`src/rtl/sdram_pkg.sv`:
```
// Shared definitions for the SDRAM capture read/write paths:
// FSM state encoding, burst/region defaults and address arithmetic.
package sdram_pkg;

    localparam int ADDR_W = 32;
    localparam int DEF_BURST_BYTES = 64;
    localparam logic [ADDR_W-1:0] DEF_REGION_BYTES = 32'h0010_0000;

    typedef enum logic [1:0] {
        ST_IDLE,
        ST_GO,
        ST_STREAM,
        ST_WAIT_DONE
    } sdram_state_t;

    // Advance a burst base by one step, wrapping to the region start.
    function automatic logic [ADDR_W-1:0] next_burst_base(
        input logic [ADDR_W-1:0] base,
        input logic [ADDR_W-1:0] step,
        input logic [ADDR_W-1:0] start,
        input logic [ADDR_W-1:0] limit
    );
        logic [ADDR_W-1:0] sum;
        sum = base + step;
        return (sum >= limit) ? start : sum;
    endfunction

endpackage

```
`src/rtl/sdram_write.sv`:
```
// Streams ADC samples into a DMA write master as fixed-size bursts
// over a wrapping capture region.
module sdram_write
    import sdram_pkg::*;
#(
    parameter logic [ADDR_W-1:0] BASE_ADDR    = 32'h0,
    parameter int                BURST_BYTES  = DEF_BURST_BYTES,
    parameter logic [ADDR_W-1:0] REGION_BYTES = DEF_REGION_BYTES
) (
    input  logic              clk,
    input  logic              reset,
    input  logic              start_write,
    input  logic [31:0]       sample_data,
    input  logic              sample_valid,
    output logic              sample_ready,
    input  logic              control_done,
    input  logic              user_buffer_full,
    output logic              control_fixed_location,
    output logic [ADDR_W-1:0] control_write_base,
    output logic [31:0]       control_write_length,
    output logic              control_go,
    output logic              user_write_buffer,
    output logic [31:0]       user_write_data,
    output logic              busy,
    output logic              overflow,
    output logic [15:0]       bursts_done
);

    localparam int BURST_WORDS = BURST_BYTES / 4;
    localparam int CNT_W = $clog2(BURST_WORDS + 1);
    localparam logic [CNT_W-1:0] WORDS = CNT_W'(BURST_WORDS);
    localparam logic [CNT_W-1:0] LAST_WORD = CNT_W'(BURST_WORDS - 1);
    localparam logic [ADDR_W-1:0] STEP = ADDR_W'(BURST_BYTES);
    localparam logic [ADDR_W-1:0] LIMIT = BASE_ADDR + REGION_BYTES;

    sdram_state_t state, state_next;

    logic [CNT_W-1:0]  word_cnt;
    logic [ADDR_W-1:0] base;
    logic              accept;
    logic              last_word;
    logic              done_now;

    assign accept    = sample_valid && sample_ready;
    assign last_word = accept && (word_cnt == LAST_WORD);
    assign done_now  = (state == ST_WAIT_DONE) && control_done;

    always_ff @(posedge clk) begin
        if (reset) state <= ST_IDLE;
        else       state <= state_next;
    end

    always_comb begin
        state_next   = state;
        sample_ready = 1'b0;
        control_go   = 1'b0;
        unique case (state)
            ST_IDLE: begin
                if (start_write) state_next = ST_GO;
            end
            ST_GO: begin
                control_go = 1'b1;
                state_next = ST_STREAM;
            end
            ST_STREAM: begin
                sample_ready = !user_buffer_full && (word_cnt < WORDS);
                if (last_word) state_next = ST_WAIT_DONE;
            end
            ST_WAIT_DONE: begin
                if (control_done)
                    state_next = start_write ? ST_GO : ST_IDLE;
            end
            default: state_next = ST_IDLE;
        endcase
    end

    always_ff @(posedge clk) begin
        if (reset) begin
            base              <= BASE_ADDR;
            word_cnt          <= '0;
            bursts_done       <= '0;
            overflow          <= 1'b0;
            user_write_buffer <= 1'b0;
            user_write_data   <= '0;
        end else begin
            user_write_buffer <= accept;
            if (accept) begin
                user_write_data <= sample_data;
                word_cnt        <= last_word ? '0 : word_cnt + 1'b1;
            end
            // Only a stalled STREAM loses data; other states just ignore it.
            if ((state == ST_STREAM) && sample_valid && user_buffer_full)
                overflow <= 1'b1;
            else if ((state == ST_IDLE) && start_write)
                overflow <= 1'b0;
            if (done_now) begin
                base        <= next_burst_base(base, STEP, BASE_ADDR, LIMIT);
                bursts_done <= bursts_done + 16'd1;
            end
        end
    end

    assign control_fixed_location = 1'b0;
    assign control_write_base     = base;
    assign control_write_length   = 32'(BURST_BYTES);
    assign busy                   = (state != ST_IDLE);

endmodule

```
`config.mk`:
```
export PLATFORM = ihp-sg13g2
export DESIGN_NAME = sdram_write
export DESIGN_NICKNAME = d
export VERILOG_FILES = /design/src/rtl/sdram_pkg.sv /design/src/rtl/sdram_write.sv
export SDC_FILE = /design/constraint.sdc
export NUM_CORES = 1
export LEC_CHECK = 0
export ABC_AREA = 0
export BUFFER_PORTS_ARGS = -buffer_cell sg13g2_buf_2
export CAP_MARGIN = 25
export CORE_MARGIN = 20
export CORE_UTILIZATION = 53
export DETAILED_ROUTE_END_ITERATION = 7
export PLACE_DENSITY = 0.93
export SLEW_MARGIN = 5
export SYNTH_ARGS = -nofsm -noshare
export SYNTH_HDL_FRONTEND = slang
export SYNTH_SLANG_ARGS = --single-unit
```
`constraint.sdc`:
```
create_clock -name clk -period 1.6 [get_ports clk]
set_input_delay 0.32 -clock clk [delete_from_list [all_inputs] [get_ports clk]]
set_output_delay 0.32 -clock clk [all_outputs]
set_load 0.005 [all_outputs]
```
`ihp-sg13g2_excerpts/config.mk`:
```
# From ihp-sg13g2/config.mk (excerpt)
# The design's config.mk overrides what is set with ?=.
export DONT_USE_CELLS += \
sg13g2_lgcp_1 \
sg13g2_sighold \
sg13g2_slgcp_1 \
sg13g2_dfrbp_2
export MIN_ROUTING_LAYER    ?= Metal2
export MAX_ROUTING_LAYER    ?= Metal5
```
`ihp-sg13g2_excerpts/tech.lef`:
```
# From ihp-sg13g2/lef/sg13g2_tech.lef (excerpt)
LAYER Metal1
  TYPE ROUTING ;
  DIRECTION HORIZONTAL ;
  PITCH 0.42 ;
  WIDTH 0.16 ;
END Metal1
LAYER Metal2
  TYPE ROUTING ;
  DIRECTION VERTICAL ;
  PITCH 0.48 ;
  WIDTH 0.20 ;
END Metal2
LAYER Metal3
  TYPE ROUTING ;
  DIRECTION HORIZONTAL ;
  PITCH 0.42 ;
  WIDTH 0.20 ;
END Metal3
LAYER Metal4
  TYPE ROUTING ;
  DIRECTION VERTICAL ;
  PITCH 0.48 ;
  WIDTH 0.20 ;
END Metal4
LAYER Metal5
  TYPE ROUTING ;
  DIRECTION HORIZONTAL ;
  PITCH 0.42 ;
  WIDTH 0.20 ;
END Metal5
# From ihp-sg13g2/lef/sg13g2_stdcell.lef (excerpt)
SITE CoreSite
  CLASS CORE ;
  SIZE 0.48 BY 3.78 ;
END CoreSite
```
`ihp-sg13g2_excerpts/setRC.tcl`:
```
# From ihp-sg13g2/setRC.tcl (excerpt)
# kohm/um and pF/um, for estimates until the routed wires are extracted.
set_layer_rc -layer Metal2 -resistance 2.53519E-03 -capacitance 1.69121E-04
set_layer_rc -layer Metal3 -resistance 1.54329E-03 -capacitance 1.82832E-04
set_layer_rc -layer Metal4 -resistance 6.31424E-04 -capacitance 1.66454E-04
set_layer_rc -layer Metal5 -resistance 6.84051E-04 -capacitance 8.57431E-05
set_wire_rc -signal -resistance 2.07259E-03 -capacitance 1.73072E-04
set_wire_rc -clock -resistance 2.48603E-03 -capacitance 1.44812E-04
```
`ihp-sg13g2_excerpts/cells.lib`:
```
/* Excerpt of the cell library that the flow read, with its values unchanged. It holds, for a
   selection of cell families, the type with the most total area after synthesis (run 1). It also
   covers part of the worst setup path after synthesis (run 1). Some of that path's arcs have their
   delay table, with only the index points near the path's slews and loads. The other tables are
   samples, cut to their first index points. Other cells, attributes and tables are omitted. */
/* ihp-sg13g2/lib/sg13g2_stdcell_typ_1p20V_25C.lib */
library (sg13g2_stdcell_typ_1p20V_25C) {
  delay_model : table_lookup;
  capacitive_load_unit (1,pf);
  leakage_power_unit : "1pW";
  time_unit : "1ns";
  voltage_unit : "1V";
  nom_temperature : 25;
  nom_voltage : 1.2;
  operating_conditions (sg13g2_stdcell_typ_1p20V_25C) {
    process : 1;
    temperature : 25;
    voltage : 1.2;
  }
  lu_table_template (TIMING_DELAY_7x7ds1) {
    variable_1 : input_net_transition;
    variable_2 : total_output_net_capacitance;
  }
  power_lut_template (passive_POWER_7x1ds1) {
    variable_1 : input_transition_time;
  }
  cell (sg13g2_a21oi_1) {
    area : 9.072;
    cell_leakage_power : 114.477;
    pin (Y) {
      direction : "output";
      function : "!((A1*A2)+B1)";
      max_capacitance : 0.3;
      timing () {
        related_pin : "A2";
        timing_sense : negative_unate;
        timing_type : combinational;
        cell_rise (TIMING_DELAY_7x7ds1) {
          index_1 ("0.0186, 0.0966, 0.174");
          index_2 ("0.001, 0.0234");
          values ( \
            "0.0549455, 0.186451", \
            "0.0831245, 0.219637", \
            "0.100136, 0.247476" \
          );
        }
      }
    }
    pin (A1) {
      direction : "input";
      capacitance : 0.00301392;
    }
    pin (A2) {
      direction : "input";
      capacitance : 0.00304949;
    }
    pin (B1) {
      direction : "input";
      capacitance : 0.00287829;
    }
  }
  cell (sg13g2_buf_1) {
    area : 7.2576;
    cell_leakage_power : 110.317;
    pin (X) {
      direction : "output";
      function : "A";
      max_capacitance : 0.3;
    }
    pin (A) {
      direction : "input";
      capacitance : 0.00226339;
    }
  }
  cell (sg13g2_buf_4) {
    area : 14.5152;
    pin (X) {
      direction : "output";
      function : "A";
      max_capacitance : 1.2;
      timing () {
        related_pin : "A";
        timing_sense : positive_unate;
        timing_type : combinational;
        cell_fall (TIMING_DELAY_7x7ds1) {
          index_1 ("0.0186, 0.0966");
          index_2 ("0.001, 0.0936");
          values ( \
            "0.0624446, 0.126646", \
            "0.0998451, 0.165055" \
          );
        }
      }
    }
    pin (A) {
      direction : "input";
      capacitance : 0.00370215;
    }
  }
  cell (sg13g2_dfrbpq_1) {
    area : 48.9888;
    cell_leakage_power : 510.516;
    pin (Q) {
      direction : "output";
      function : "IQ";
      max_capacitance : 0.3;
    }
    pin (CLK) {
      direction : "input";
      capacitance : 0.00276968;
      internal_power () {
        rise_power (passive_POWER_7x1ds1) {
          index_1 ("0.0186, 0.0966");
          values ( \
            "0.0110468, 0.0106605" \
          );
        }
      }
    }
    pin (D) {
      direction : "input";
      capacitance : 0.00141962;
    }
    pin (RESET_B) {
      direction : "input";
      capacitance : 0.00508666;
    }
    ff (IQ,IQN) {
      clear : "RESET_B'";
      clocked_on : "CLK";
      next_state : "D";
    }
  }
  cell (sg13g2_nand2_1) {
    area : 7.2576;
    cell_leakage_power : 81.2456;
    pin (Y) {
      direction : "output";
      function : "!(A*B)";
      max_capacitance : 0.3;
    }
    pin (A) {
      direction : "input";
      capacitance : 0.00288593;
    }
    pin (B) {
      direction : "input";
      capacitance : 0.00297812;
    }
  }
  cell (sg13g2_nand4_1) {
    area : 10.8864;
    pin (Y) {
      direction : "output";
      function : "!(A*B*C*D)";
      max_capacitance : 0.3;
      timing () {
        related_pin : "C";
        timing_sense : negative_unate;
        timing_type : combinational;
        cell_fall (TIMING_DELAY_7x7ds1) {
          index_1 ("0.0966, 0.174, 0.3294, 0.6408");
          index_2 ("0.001, 0.0234");
          values ( \
            "0.10484, 0.287102", \
            "0.122763, 0.31317", \
            "0.149237, 0.359991", \
            "0.184844, 0.43981" \
          );
        }
      }
      timing () {
        related_pin : "D";
        timing_sense : negative_unate;
        timing_type : combinational;
        cell_fall (TIMING_DELAY_7x7ds1) {
          index_1 ("0.0186, 0.0966");
          index_2 ("0.001, 0.0234");
          values ( \
            "0.0829563, 0.26089", \
            "0.108794, 0.289985" \
          );
        }
      }
    }
    pin (A) {
      direction : "input";
      capacitance : 0.00287103;
    }
    pin (B) {
      direction : "input";
      capacitance : 0.00301034;
    }
    pin (C) {
      direction : "input";
      capacitance : 0.00302907;
    }
    pin (D) {
      direction : "input";
      capacitance : 0.00299934;
    }
  }
  cell (sg13g2_nor4_2) {
    area : 21.7728;
    pin (Y) {
      direction : "output";
      function : "!(A+B+C+D)";
      max_capacitance : 0.6;
      timing () {
        related_pin : "B";
        timing_sense : negative_unate;
        timing_type : combinational;
        cell_rise (TIMING_DELAY_7x7ds1) {
          index_1 ("0.0186, 0.0966, 0.174");
          index_2 ("0.001, 0.0468");
          values ( \
            "0.106402, 0.381209", \
            "0.131772, 0.407908", \
            "0.148284, 0.429142" \
          );
        }
      }
    }
    pin (A) {
      direction : "input";
      capacitance : 0.00575888;
    }
    pin (B) {
      direction : "input";
      capacitance : 0.00571716;
    }
    pin (C) {
      direction : "input";
      capacitance : 0.00567206;
    }
    pin (D) {
      direction : "input";
      capacitance : 0.00553397;
    }
  }
  cell (sg13g2_xnor2_1) {
    area : 14.5152;
    cell_leakage_power : 194.767;
    pin (Y) {
      direction : "output";
      function : "!(A^B)";
      max_capacitance : 0.3;
    }
    pin (A) {
      direction : "input";
      capacitance : 0.00562179;
    }
    pin (B) {
      direction : "input";
      capacitance : 0.00508831;
    }
  }
}
```
# --- Cells and area after synthesis (run 1), for the excerpt's cell types ---
synth_cell_usage:
  columns: ["cell_type", "count", "area_um2"]
  rows:
  - ["dfrbpq_1", 71, 3478.2]
  - ["nand2_1", 74, 537.1]
  - ["buf_1", 60, 435.5]
  - ["a21oi_1", 39, 353.8]
  - ["xnor2_1", 20, 290.3]
  - ["nand4_1", 14, 152.4]
  - ["buf_4", 5, 72.6]
  - ["nor4_2", 3, 65.3]
  - ["types not in the excerpt (24)", 112, 1046.9]
  - ["all cells", 398, 6432.0]

# --- Worst setup path after synthesis (run 1), arc by arc ---
# OpenSTA, ideal clock, no wires.
synth_launch:
  path_type: "input to register"
  port_arrival_ns: 0.3200
synth_path_arcs:
  columns: ["cell_type", "arc", "edges", "input_transition_ns", "fanout", "load_cap_pF", "cell_delay_ns"]
  rows:
  - ["nand4_1", "D->Y", "rise->fall", 0.0000, 1, 0.0036, 0.0969]
  - ["buf_4", "A->X", "fall->fall", 0.0812, 9, 0.0321, 0.1143]
  - ["nor4_2", "B->Y", "fall->rise", 0.0407, 4, 0.0142, 0.1931]
  - ["nand4_1", "C->Y", "rise->fall", 0.1909, 1, 0.0030, 0.1429]
  - ["a21oi_1", "A2->Y", "fall->rise", 0.0860, 1, 0.0014, 0.0818]
synth_path_end:
  arrival_ns: 0.9489
  required_ns: 1.4737
  slack_ns: 0.5247

==> run summary, run 1 <==
# resized after CTS: 0
Clock buffer depth: 2
Register area share after synthesis: 54.1%
XOR/XNOR share of the synthesized area: 6.32%
Mux cell area share after synthesis: 0.282%
Synth top area cells: dfrbpq_1 (54%), nand2_1 (8.3%), buf_1 (6.8%)
Post-place setup slack: 0.195 ns
Max Cap Viol: 0
Flops & latches, synth: 71
Layout overhead on the synthesized area: 29.2%
Drt first-iter violations: 163
RSZ-0062 raised after global routing: no
Full die area: 0.0225 sq mm
Largest family of logic cells by synthesized area: simple AND/OR/NAND/NOR gates
Congestion Overflow GR: 0
Fmax: 783 MHz
Compound-Gate Fraction of Synth Area: 6.66%
Max-fanout violation count: 1
Row Count: 28
TritonCTS Sinks: 71
Root Buffer: buf_4
Min-delay worst type: in -> reg
Status: complete, but fails checks
Clock transition at path regs: 0.03 ns
Final hold violation count: 0
Post-synth top area share: 54.1%
Number of diodes: 0
Share of layout cells above drive strength 1: 21.1%
First-pass GRT wire length: 20,200 microns
Logic pwr share: 4.4%
Initial Utilization: 55.3%
Clk_skew: 0.00402 ns
Setup Crit Path Kind: reg -> reg
Vias: 2,968
Final wirelength: 13,600 microns
Post-DP HPWL: 11,200 microns
H-tree depth: 4
Crit path arrival time: 1.48 ns
Gpl congestion: 0.557
Number of top-level pins: 156
Synthesized-area fraction occupied by and/or/nand/nor cells: 22.1%
Final Critical Period: 1.28 ns
Largest net degree at the start of global routing: 17
Synth Instances: 398
Pwr Density: 465 mW/mm^2
Count of input and output buffers: 104
CTS tree: done
Setup slack, reg-to-reg: 0.32 ns
Yosys warns: 1
Chip Height: 150 microns
Peak VDD IR: 18,300 uV
Hold_buf cts: 0
Max-slew headroom: 85.6%
Post-route antenna net violation count: 0
Final core occ: 71.4%
Endpoints failing setup: 0
Vias in the first global route: 2,965
CP required: 1.80 ns
Clk Latency, worst-skew pair: 0.33 ns
Post-CTS Setup Bufs: 0
Nets: 637
Seq pwr share: 63.3%
Int Pwr: 0.00326 W
Post-route DRC: 0
Worst Setup End Kind: register
Synth cell count leaders: nand2_1 (74), dfrbpq_1 (71), buf_1 (60)
DR pass1 iterations: 4
Synth cell types: 32
Post-synthesis cell type with the largest combined area: dfrbpq_1
Switch share: 15.5%
Std-Cell Core Area: 0.0116 sq mm
Pins Over Slew Limit: 0
Failing checks: fanout limit
N_taps: 0
GRT Util Overall: 8.21%
Die width: 150 microns
CTS Buf Count: 17
Syn_area_per_cell: 16.2 sq um
Worst setup SP type: register
Crit path max fanout: 5
Antenna violations before repair: 0
Worst-Margin Slew: 0.360 ns
Setup TNS: 0 ns
Via/cell ratio: 4.90
Share of power burned in the clock network: 32.3%
P_leak: 250 nW
DR WL/cell: 22.4 microns
Post-route clock period utilization: 79.8%
Mapped Area: 0.00643 sq mm
Ys flop type: dfrbpq_1
Count leader, synth: nand2_1
Switch Pwr: 0.000598 W
Setup ws final: 0.323 ns
-- power groups by stage --
stage	logic (W)	registers [W]	clock network (W)
floorplan	0.000121	0.00247	0
global placement	0.000154	0.00247	0
detailed placement	0.000158	0.00247	0
CTS	0.000158	0.00244	0.00128
global route	0.000193	0.00244	0.00135
finish	0.000169	0.00244	0.00125
-- critical path, stage by stage (launching register included) --
cell and delay, ns:
dfrbpq_1 0.23, nand4_1 0.34, nor4_2 0.30, nand4_1 0.18
a21oi_1 0.10
-- sequential cells by signal, summed over array words and instances, names as in the netlist --
signal and cells:
word_cnt 5, overflow 1, user_write_buffer 1, user_write_data 32, bursts_done 16, control_write_base 14
state 2
-- cells by family after synthesis --
kind of cell / after synthesis
other cells: 2
simple gates: 166
buf+inv: 84
compound gates: 46
xor+xnor: 28
flops: 71
mux: 1
-- final timing paths --
path / endpoint / cells after the start / from
max: control_write_base[17] / 4 / state[0]
max reg2reg: control_write_base[17] / 4 / state[0]
min: user_write_data[15] / 3 / sample_data[15]
min reg2reg: word_cnt[4] / 1 / word_cnt[4]
-- through the flow --
stage	hold WS (ns)	power (W)	instance area, sq um	instances
2_1_floorplan	0.258	0.00259	7300	518
6_report	0.160	0.00386	8310	606
3_3_place_gp	0.266	0.00262	7870	580
3_5_place_dp	0.277	0.00263	7870	580
5_1_grt	0.135	0.00398	8310	606
4_1_cts	0.146	0.00388	8310	606
-- layer usage --
metal | part of all wire [%] | track usage [%] | wire length, microns | up-vias
Metal5 | 0 | 0 | 0 | -
Metal4 | 1.4 | 0 | 184 | 0
Metal3 | 38 | 11.5 | 5220 | 47
Metal2 | 60 | 22.7 | 8190 | 1315
Metal1 | - | - | - | 1606
-- cell usage in the layout, fill, tap and decap left out, drive strengths merged, types with 3 or more instances in the layout --
cell    instances
o21ai           5
nor4            8
nor2b           4
nand4          14
nand2          74
nor3            8
dfrbpq         71
and3            3
a21oi          39
xor2            8
nand3          10
nor2           35
xnor2          20
tielo          50
buf           150
inv            22
tiehi          72
-- area by class of cell --
cell class	instances	area, sq um
clock inverters	9	49.0
flip-flops and latches	71	3480
clock buffers	17	392
repair buffers	133	1160
tie cells	122	885
inverters	13	70.8
fillers	546	3320
multi-input cells	241	2280
(Power assumes the default switching activity.)
==> inputs of run 2 (changes only) <==
--- a/config.mk
+++ b/config.mk
@@ -9,9 +9,9 @@
 export BUFFER_PORTS_ARGS = -buffer_cell sg13g2_buf_2
 export CAP_MARGIN = 25
 export CORE_MARGIN = 20
-export CORE_UTILIZATION = 53
+export CORE_UTILIZATION = 49
 export DETAILED_ROUTE_END_ITERATION = 7
-export PLACE_DENSITY = 0.93
+export PLACE_DENSITY = 0.87
 export SLEW_MARGIN = 5
 export SYNTH_ARGS = -nofsm -noshare
 export SYNTH_HDL_FRONTEND = slang
==> constraint.sdc (replaced) <==
create_clock -name clk -period 1.35 [get_ports clk]
set_input_delay 0.27 -clock clk [delete_from_list [all_inputs] [get_ports clk]]
set_output_delay 0.27 -clock clk [all_outputs]
set_load 0.005 [all_outputs]
==> run 2 against run 1 <==
  * The flow still finishes with violations (fanout limit)
  * Sequential share of layout area decreased by 0.17 points
  * Hold slack got worse by 0.056 ns
  * Register-to-register slack lost 0.17 ns
  * Critical path depth down 1
  * Critical path type is now reg -> out
==> run summary, run 2 (synthesis gave the netlist of run 1 again) <==
Post-route DRC: 0 (unchanged)
Worst-Margin Slew: 0.246 ns (-0.114 ns)
Chip Height: 155 microns (+2.9%)
Gpl congestion: 0.545 (-2.1%)
CTS Buf Count: 17 (unchanged)
Final wirelength: 14,000 microns (+2.7%)
Largest register FFs: 32 (unchanged)
Int Pwr: 0.00387 W (+19%)
Commonest non-fill, non-tap cell in the layout: buf_2
Max-slew headroom: 90.2% (+4.5 points)
Crit path max fanout: 6 (+1)
Drt first-iter violations: 149 (-8.6%)
GRT Util Overall: 8.10% (-0.11 points)
Worst setup SP type: register
Crit path arrival time: 0.96 ns (-0.52 ns)
TritonCTS Sinks: 71 (unchanged)
Share of power burned in the clock network: 32.5% (+0.2 points)
Setup TNS: 0 ns (unchanged)
Max Cap Viol: 0 (unchanged)
CP required: 1.08 ns (-0.72 ns)
Vias in the first global route: 2,981 (+0.54%)
H-tree depth: 4 (unchanged)
Peak VDD IR: 14,700 uV (-19%)
DR WL/cell: 22.9 microns (+2.0%)
Setup Crit Path Kind: reg -> out
Final core occ: 66.6% (-4.8 points)
First-pass GRT wire length: 21,100 microns (+4.3%)
Clock buffer depth: 2 (unchanged)
Nets: 641 (+0.63%)
RSZ-0062 raised after global routing: no
Antenna violations before repair: 0 (unchanged)
Post-DP HPWL: 11,600 microns (+3.3%)
Max-fanout violation count: 1 (unchanged)
Logic pwr share: 4.5% (about the same)
Vias: 2,918 (-1.7%)
N_taps: 0 (unchanged)
Row Count: 29 (+3.6%)
Full die area: 0.0239 sq mm (+6.0%)
Clock transition at path regs: 0.03 ns (about the same)
Number of diodes: 0 (unchanged)
Layout overhead on the synthesized area: 29.7%
Endpoints failing setup: 0 (unchanged)
Status: complete, but fails checks
CTS tree: done
Initial Utilization: 51.4% (-3.9 points)
Number of top-level pins: 156 (unchanged)
Failing checks: fanout limit
Largest reg by FF count: user_write_data
Seq pwr share: 63.0% (-0.3 points)
DR pass1 iterations: 4 (unchanged)
Congestion Overflow GR: 0 (unchanged)
Clk_skew: 0.00741 ns (+0.00339 ns)
Post-route clock period utilization: 91.0%
Die width: 155 microns (+2.9%)
Largest net degree at the start of global routing: 17 (unchanged)
Min-delay worst type: in -> reg
Post-CTS Setup Bufs: 0 (unchanged)
Switch Pwr: 0.000725 W (+21%)
Count of input and output buffers: 104 (unchanged)
P_leak: 297 nW (+19%)
Switch share: 15.8% (+0.29 points)
Post-route antenna net violation count: 0 (unchanged)
Pins Over Slew Limit: 0 (unchanged)
Final Critical Period: 1.23 ns
Hold_buf cts: 0 (unchanged)
Std-Cell Core Area: 0.0125 sq mm (+7.6%)
Most frequent cells in the layout: buf_2 (109), nand2_1 (74), tiehi (72)
Share of layout cells above drive strength 1: 21.5% (+0.35 points)
Root Buffer: buf_4
Clk Latency, worst-skew pair: 0.34 ns (about the same)
Via/cell ratio: 4.78 (-2.3%)
Worst Setup End Kind: output port
Fmax: 814 MHz
Final hold violation count: 0 (unchanged)
Pwr Density: 551 mW/mm^2 (+19%)
[run 2: per-stage QoR]
| stage | area (sq um) | total power [W] | cells | hold WS (ns) | setup WS [ns] |
|---|---|---|---|---|---|
| final | 8340 | 0.00460 | 610 | 0.104 | 0.122 |
| after CTS | 8340 | 0.00461 | 610 | 0.0916 | 0.109 |
| after detailed placement | 7900 | 0.00312 | 584 | 0.274 | 0.0482 |
| after global routing | 8340 | 0.00475 | 610 | 0.0709 | 0.0117 |
| after floorplan | 7300 | 0.00307 | 518 | 0.258 | 0.325 |
| after global placement | 7900 | 0.00311 | 584 | 0.268 | 0.114 |
[run 2: path summary, 6_finish.rpt]
check	startpoint	end	slack, ns	cells after the start
hold reg to reg	word_cnt[4]	word_cnt[4]	0.28	1
hold / removal	sample_data[1]	user_write_data[1]	0.10	3
setup / recovery	state[1]	sample_ready	0.12	3
setup reg to reg	state[0]	bursts_done[12]	0.15	5
[run 2: cell type report]
| cell class | instances | area (sq um) |
|---|---|---|
| clock buffers | 17 | 392 |
| clock inverters | 9 | 49.0 |
| fillers | 653 | 4180 |
| inverters | 13 | 70.8 |
| multi-input cells | 241 | 2280 |
| flip-flops and latches | 71 | 3480 |
| tie cells | 122 | 885 |
| repair buffers | 137 | 1190 |
[run 2: worst max-delay path, cell delays in order (launching register included)]
cell	delay (ns)
dfrbpq_1	0.23
nor2b_2	0.19
and2_1	0.12
buf_2	0.08
[run 2: what timing repair did]
item,4_1_cts,5_1_grt
endpoints found under the hold margin,0,0
setup endpoints to repair,0,1
gates resized for setup,0,1
[run 2: per-layer routing]
| layer | wire length [microns] | share of wire (%) | track usage [%] |
|---|---|---|---|
| Metal4 | 222 | 1.6 | 0.0193 |
| Metal2 | 8570 | 61 | 23.2 |
| Metal3 | 5170 | 37 | 10.7 |
| Metal5 | 0 | 0 | 0 |
[run 2: power groups by stage]
| stage | Sequential [W] | Clock [W] | Combinational [W] |
|---|---|---|---|
| floorplan | 0.00292 | 0 | 0.000144 |
| global placement | 0.00293 | 0 | 0.000184 |
| detailed placement | 0.00293 | 0 | 0.000190 |
| CTS | 0.00290 | 0.00153 | 0.000191 |
| global route | 0.00290 | 0.00162 | 0.000235 |
| finish | 0.00290 | 0.00150 | 0.000205 |
==> inputs of run 3 (changes only) <==
--- a/config.mk
+++ b/config.mk
@@ -9,7 +9,7 @@
 export BUFFER_PORTS_ARGS = -buffer_cell sg13g2_buf_2
 export CAP_MARGIN = 25
 export CORE_MARGIN = 20
-export CORE_UTILIZATION = 49
+export CORE_UTILIZATION = 53
 export DETAILED_ROUTE_END_ITERATION = 7
 export PLACE_DENSITY = 0.87
 export SLEW_MARGIN = 5
==> constraint.sdc (replaced) <==
create_clock -name clk -period 1.6 [get_ports clk]
set_input_delay 0.32 -clock clk [delete_from_list [all_inputs] [get_ports clk]]
set_output_delay 0.32 -clock clk [all_outputs]
set_load 0.005 [all_outputs]
==> run 3 against run 2 <==
  * Clock power fell by 17%
  * The run still ends with fanout limit unresolved
  * Cell count fell by 0.98%
  * Via count barely moved
  * Clock skew fell by 0.0030 ns
  * Core utilization rose by 4.9 points
  * Sequential power fell by 16%
  * Cell area fell by 0.33%
  * Total power fell by 16%
  * Count of clock-buffer cells in the layout did not move
  * Global-route usage rose by 0.31 points
  * Die area fell by 5.6%
==> run summary, run 3 (synthesis gave the netlist of run 1 again) <==
Post-route DRC: 0 (unchanged)
Hold_buf cts: 0 (unchanged)
H-tree depth: 4 (unchanged)
Worst setup path startpoint: state[1]
Clk Latency, worst-skew pair: 0.33 ns (about the same)
Number of top-level pins: 156 (unchanged)
Antenna violations before repair: 0 (unchanged)
Root Buffer: buf_4
CP required: 1.81 ns (+0.73 ns)
Max-slew headroom: 85.4% (-4.7 points)
Chip Height: 150 microns (-2.8%)
Std-Cell Core Area: 0.0116 sq mm (-7.1%)
Pwr Density: 464 mW/mm^2 (-16%)
CTS Buf Count: 17 (unchanged)
Largest net degree at the start of global routing: 17 (unchanged)
Post-route antenna net violation count: 0 (unchanged)
Drt first-iter violations: 207 (+39%)
P_leak: 246 nW (-17%)
DR pass1 iterations: 4 (unchanged)
Number of diodes: 0 (unchanged)
Crit path arrival time: 1.53 ns (+0.57 ns)
First-pass GRT wire length: 20,900 microns (-1.2%)
Largest reg by FF count: user_write_data
N_taps: 0 (unchanged)
Worst setup SP type: register
RSZ-0062 raised after global routing: no
Vias in the first global route: 3,074 (+3.1%)
Crit path max fanout: 6 (unchanged)
Min-delay worst type: in -> reg
Pins Over Slew Limit: 0 (unchanged)
Clock transition at path regs: 0.03 ns (about the same)
Most frequent cells in the layout: buf_2 (105), nand2_1 (74), tiehi (72)
Die width: 150 microns (-2.8%)
Post-DP HPWL: 11,400 microns (-1.8%)
Fillers: 574 (-12%)
GRT Util Overall: 8.41% (+0.31 points)
Count of input and output buffers: 104 (unchanged)
Row Count: 28 (-3.4%)
Final Critical Period: 1.32 ns
Max Cap Viol: 0 (unchanged)
HP Start: sample_data[0]
# resized after CTS: 0 (unchanged)
Initial Utilization: 55.3% (+3.9 points)
Setup Crit Path Kind: reg -> reg
Final hold violation count: 0 (unchanged)
Congestion Overflow GR: 0 (unchanged)
Post-CTS Setup Bufs: 0 (unchanged)
RR Startpoint: state[1]
Via/cell ratio: 4.83 (+0.92%)
Max-fanout violation count: 1 (unchanged)
Clk_skew: 0.00437 ns (-0.00305 ns)
Post-route clock period utilization: 82.3%
Status: complete, but fails checks
Peak VDD IR: 8490 uV (-42%)
Failing checks: fanout limit
Nets: 635 (-0.94%)
Worst-Margin Slew: 0.365 ns (+0.119 ns)
Worst Setup End Kind: register
Clock buffer depth: 2 (unchanged)
Largest register FFs: 32 (unchanged)
Share of layout cells above drive strength 1: 21.4% (-0.12 points)
Register area: 0.00348 sq mm (unchanged)
Area of the multi-input gates: 0.00228 sq mm (unchanged)
Worst Hold Slack: 0.161 ns (+0.0573 ns)
DR WL/cell: 22.8 microns (-0.37%)
Fmax: 760 MHz
Endpoints failing setup: 0 (unchanged)
Gpl congestion: 0.557 (+2.2%)
Setup TNS: 0 ns (unchanged)
Vias: 2,916 (-0.069%)
CTS tree: done
Final wirelength: 13,800 microns (-1.4%)
Full die area: 0.0225 sq mm (-5.6%)
TritonCTS Sinks: 71 (unchanged)
Commonest non-fill, non-tap cell in the layout: buf_2
Layout overhead on the synthesized area: 29.3%
[run 3: changes by cell type in the layout (fill, tap and decap cells not counted)]
cell / previous run / this run
buf_2: 109 / 105
buf_1: 28 / 24
buf_4: 1 / 2
buf_8: 16 / 17
[run 3: critical path: stages, from the launching register on]
cell,delay [ns]
dfrbpq_1,0.23
buf_1,0.14
nand4_1,0.10
buf_1,0.15
nor4_2,0.28
a21o_2,0.24
nor2_1,0.07
[run 3: per-stage QoR]
stage	utilization (%)	power, W	std cells	cell area, sq um	worst slack, ns
after floorplan	-	0.00259	518	7300	0.525
after global placement	67.7	0.00262	578	7880	0.256
after detailed placement	67.7	0.00263	578	7880	0.206
after CTS	71.5	0.00388	604	8320	0.280
after global routing	71.5	0.00399	604	8320	0.179
final	71.5	0.00386	604	8320	0.284
[run 3: worst paths after layout]
path / slack [ns] / cells after the start / to
max: 0.28 / 6 / control_write_base[11]
min: 0.16 / 3 / user_write_data[0]
max reg2reg: 0.28 / 6 / control_write_base[11]
min reg2reg: 0.28 / 1 / word_cnt[4]
[run 3: cell type report]
type                       count  share of cell area, %
clock buffer                  17                   4.71
clock inverter                 9                  0.589
inverter                      13                  0.851
multi-input combinational    241                   27.4
sequential                    71                   41.8
tie                          122                   10.6
timing repair buffer         131                   14.0
[run 3: metal layers]
layer / vias to the layer above / routed length, microns / GRT usage, %
Metal1: 1601 / - / -
Metal2: 1257 / 8000 / 23.0
Metal3: 58 / 5490 / 11.9
Metal4: 0 / 286 / 0.125
Metal5: - / 0 / 0
[run 3: report_power, final]
part           switching (W)  internal (W)
clock network       0.000476      0.000769
registers          0.0000119       0.00243
logic               0.000107     0.0000639
total               0.000595       0.00327
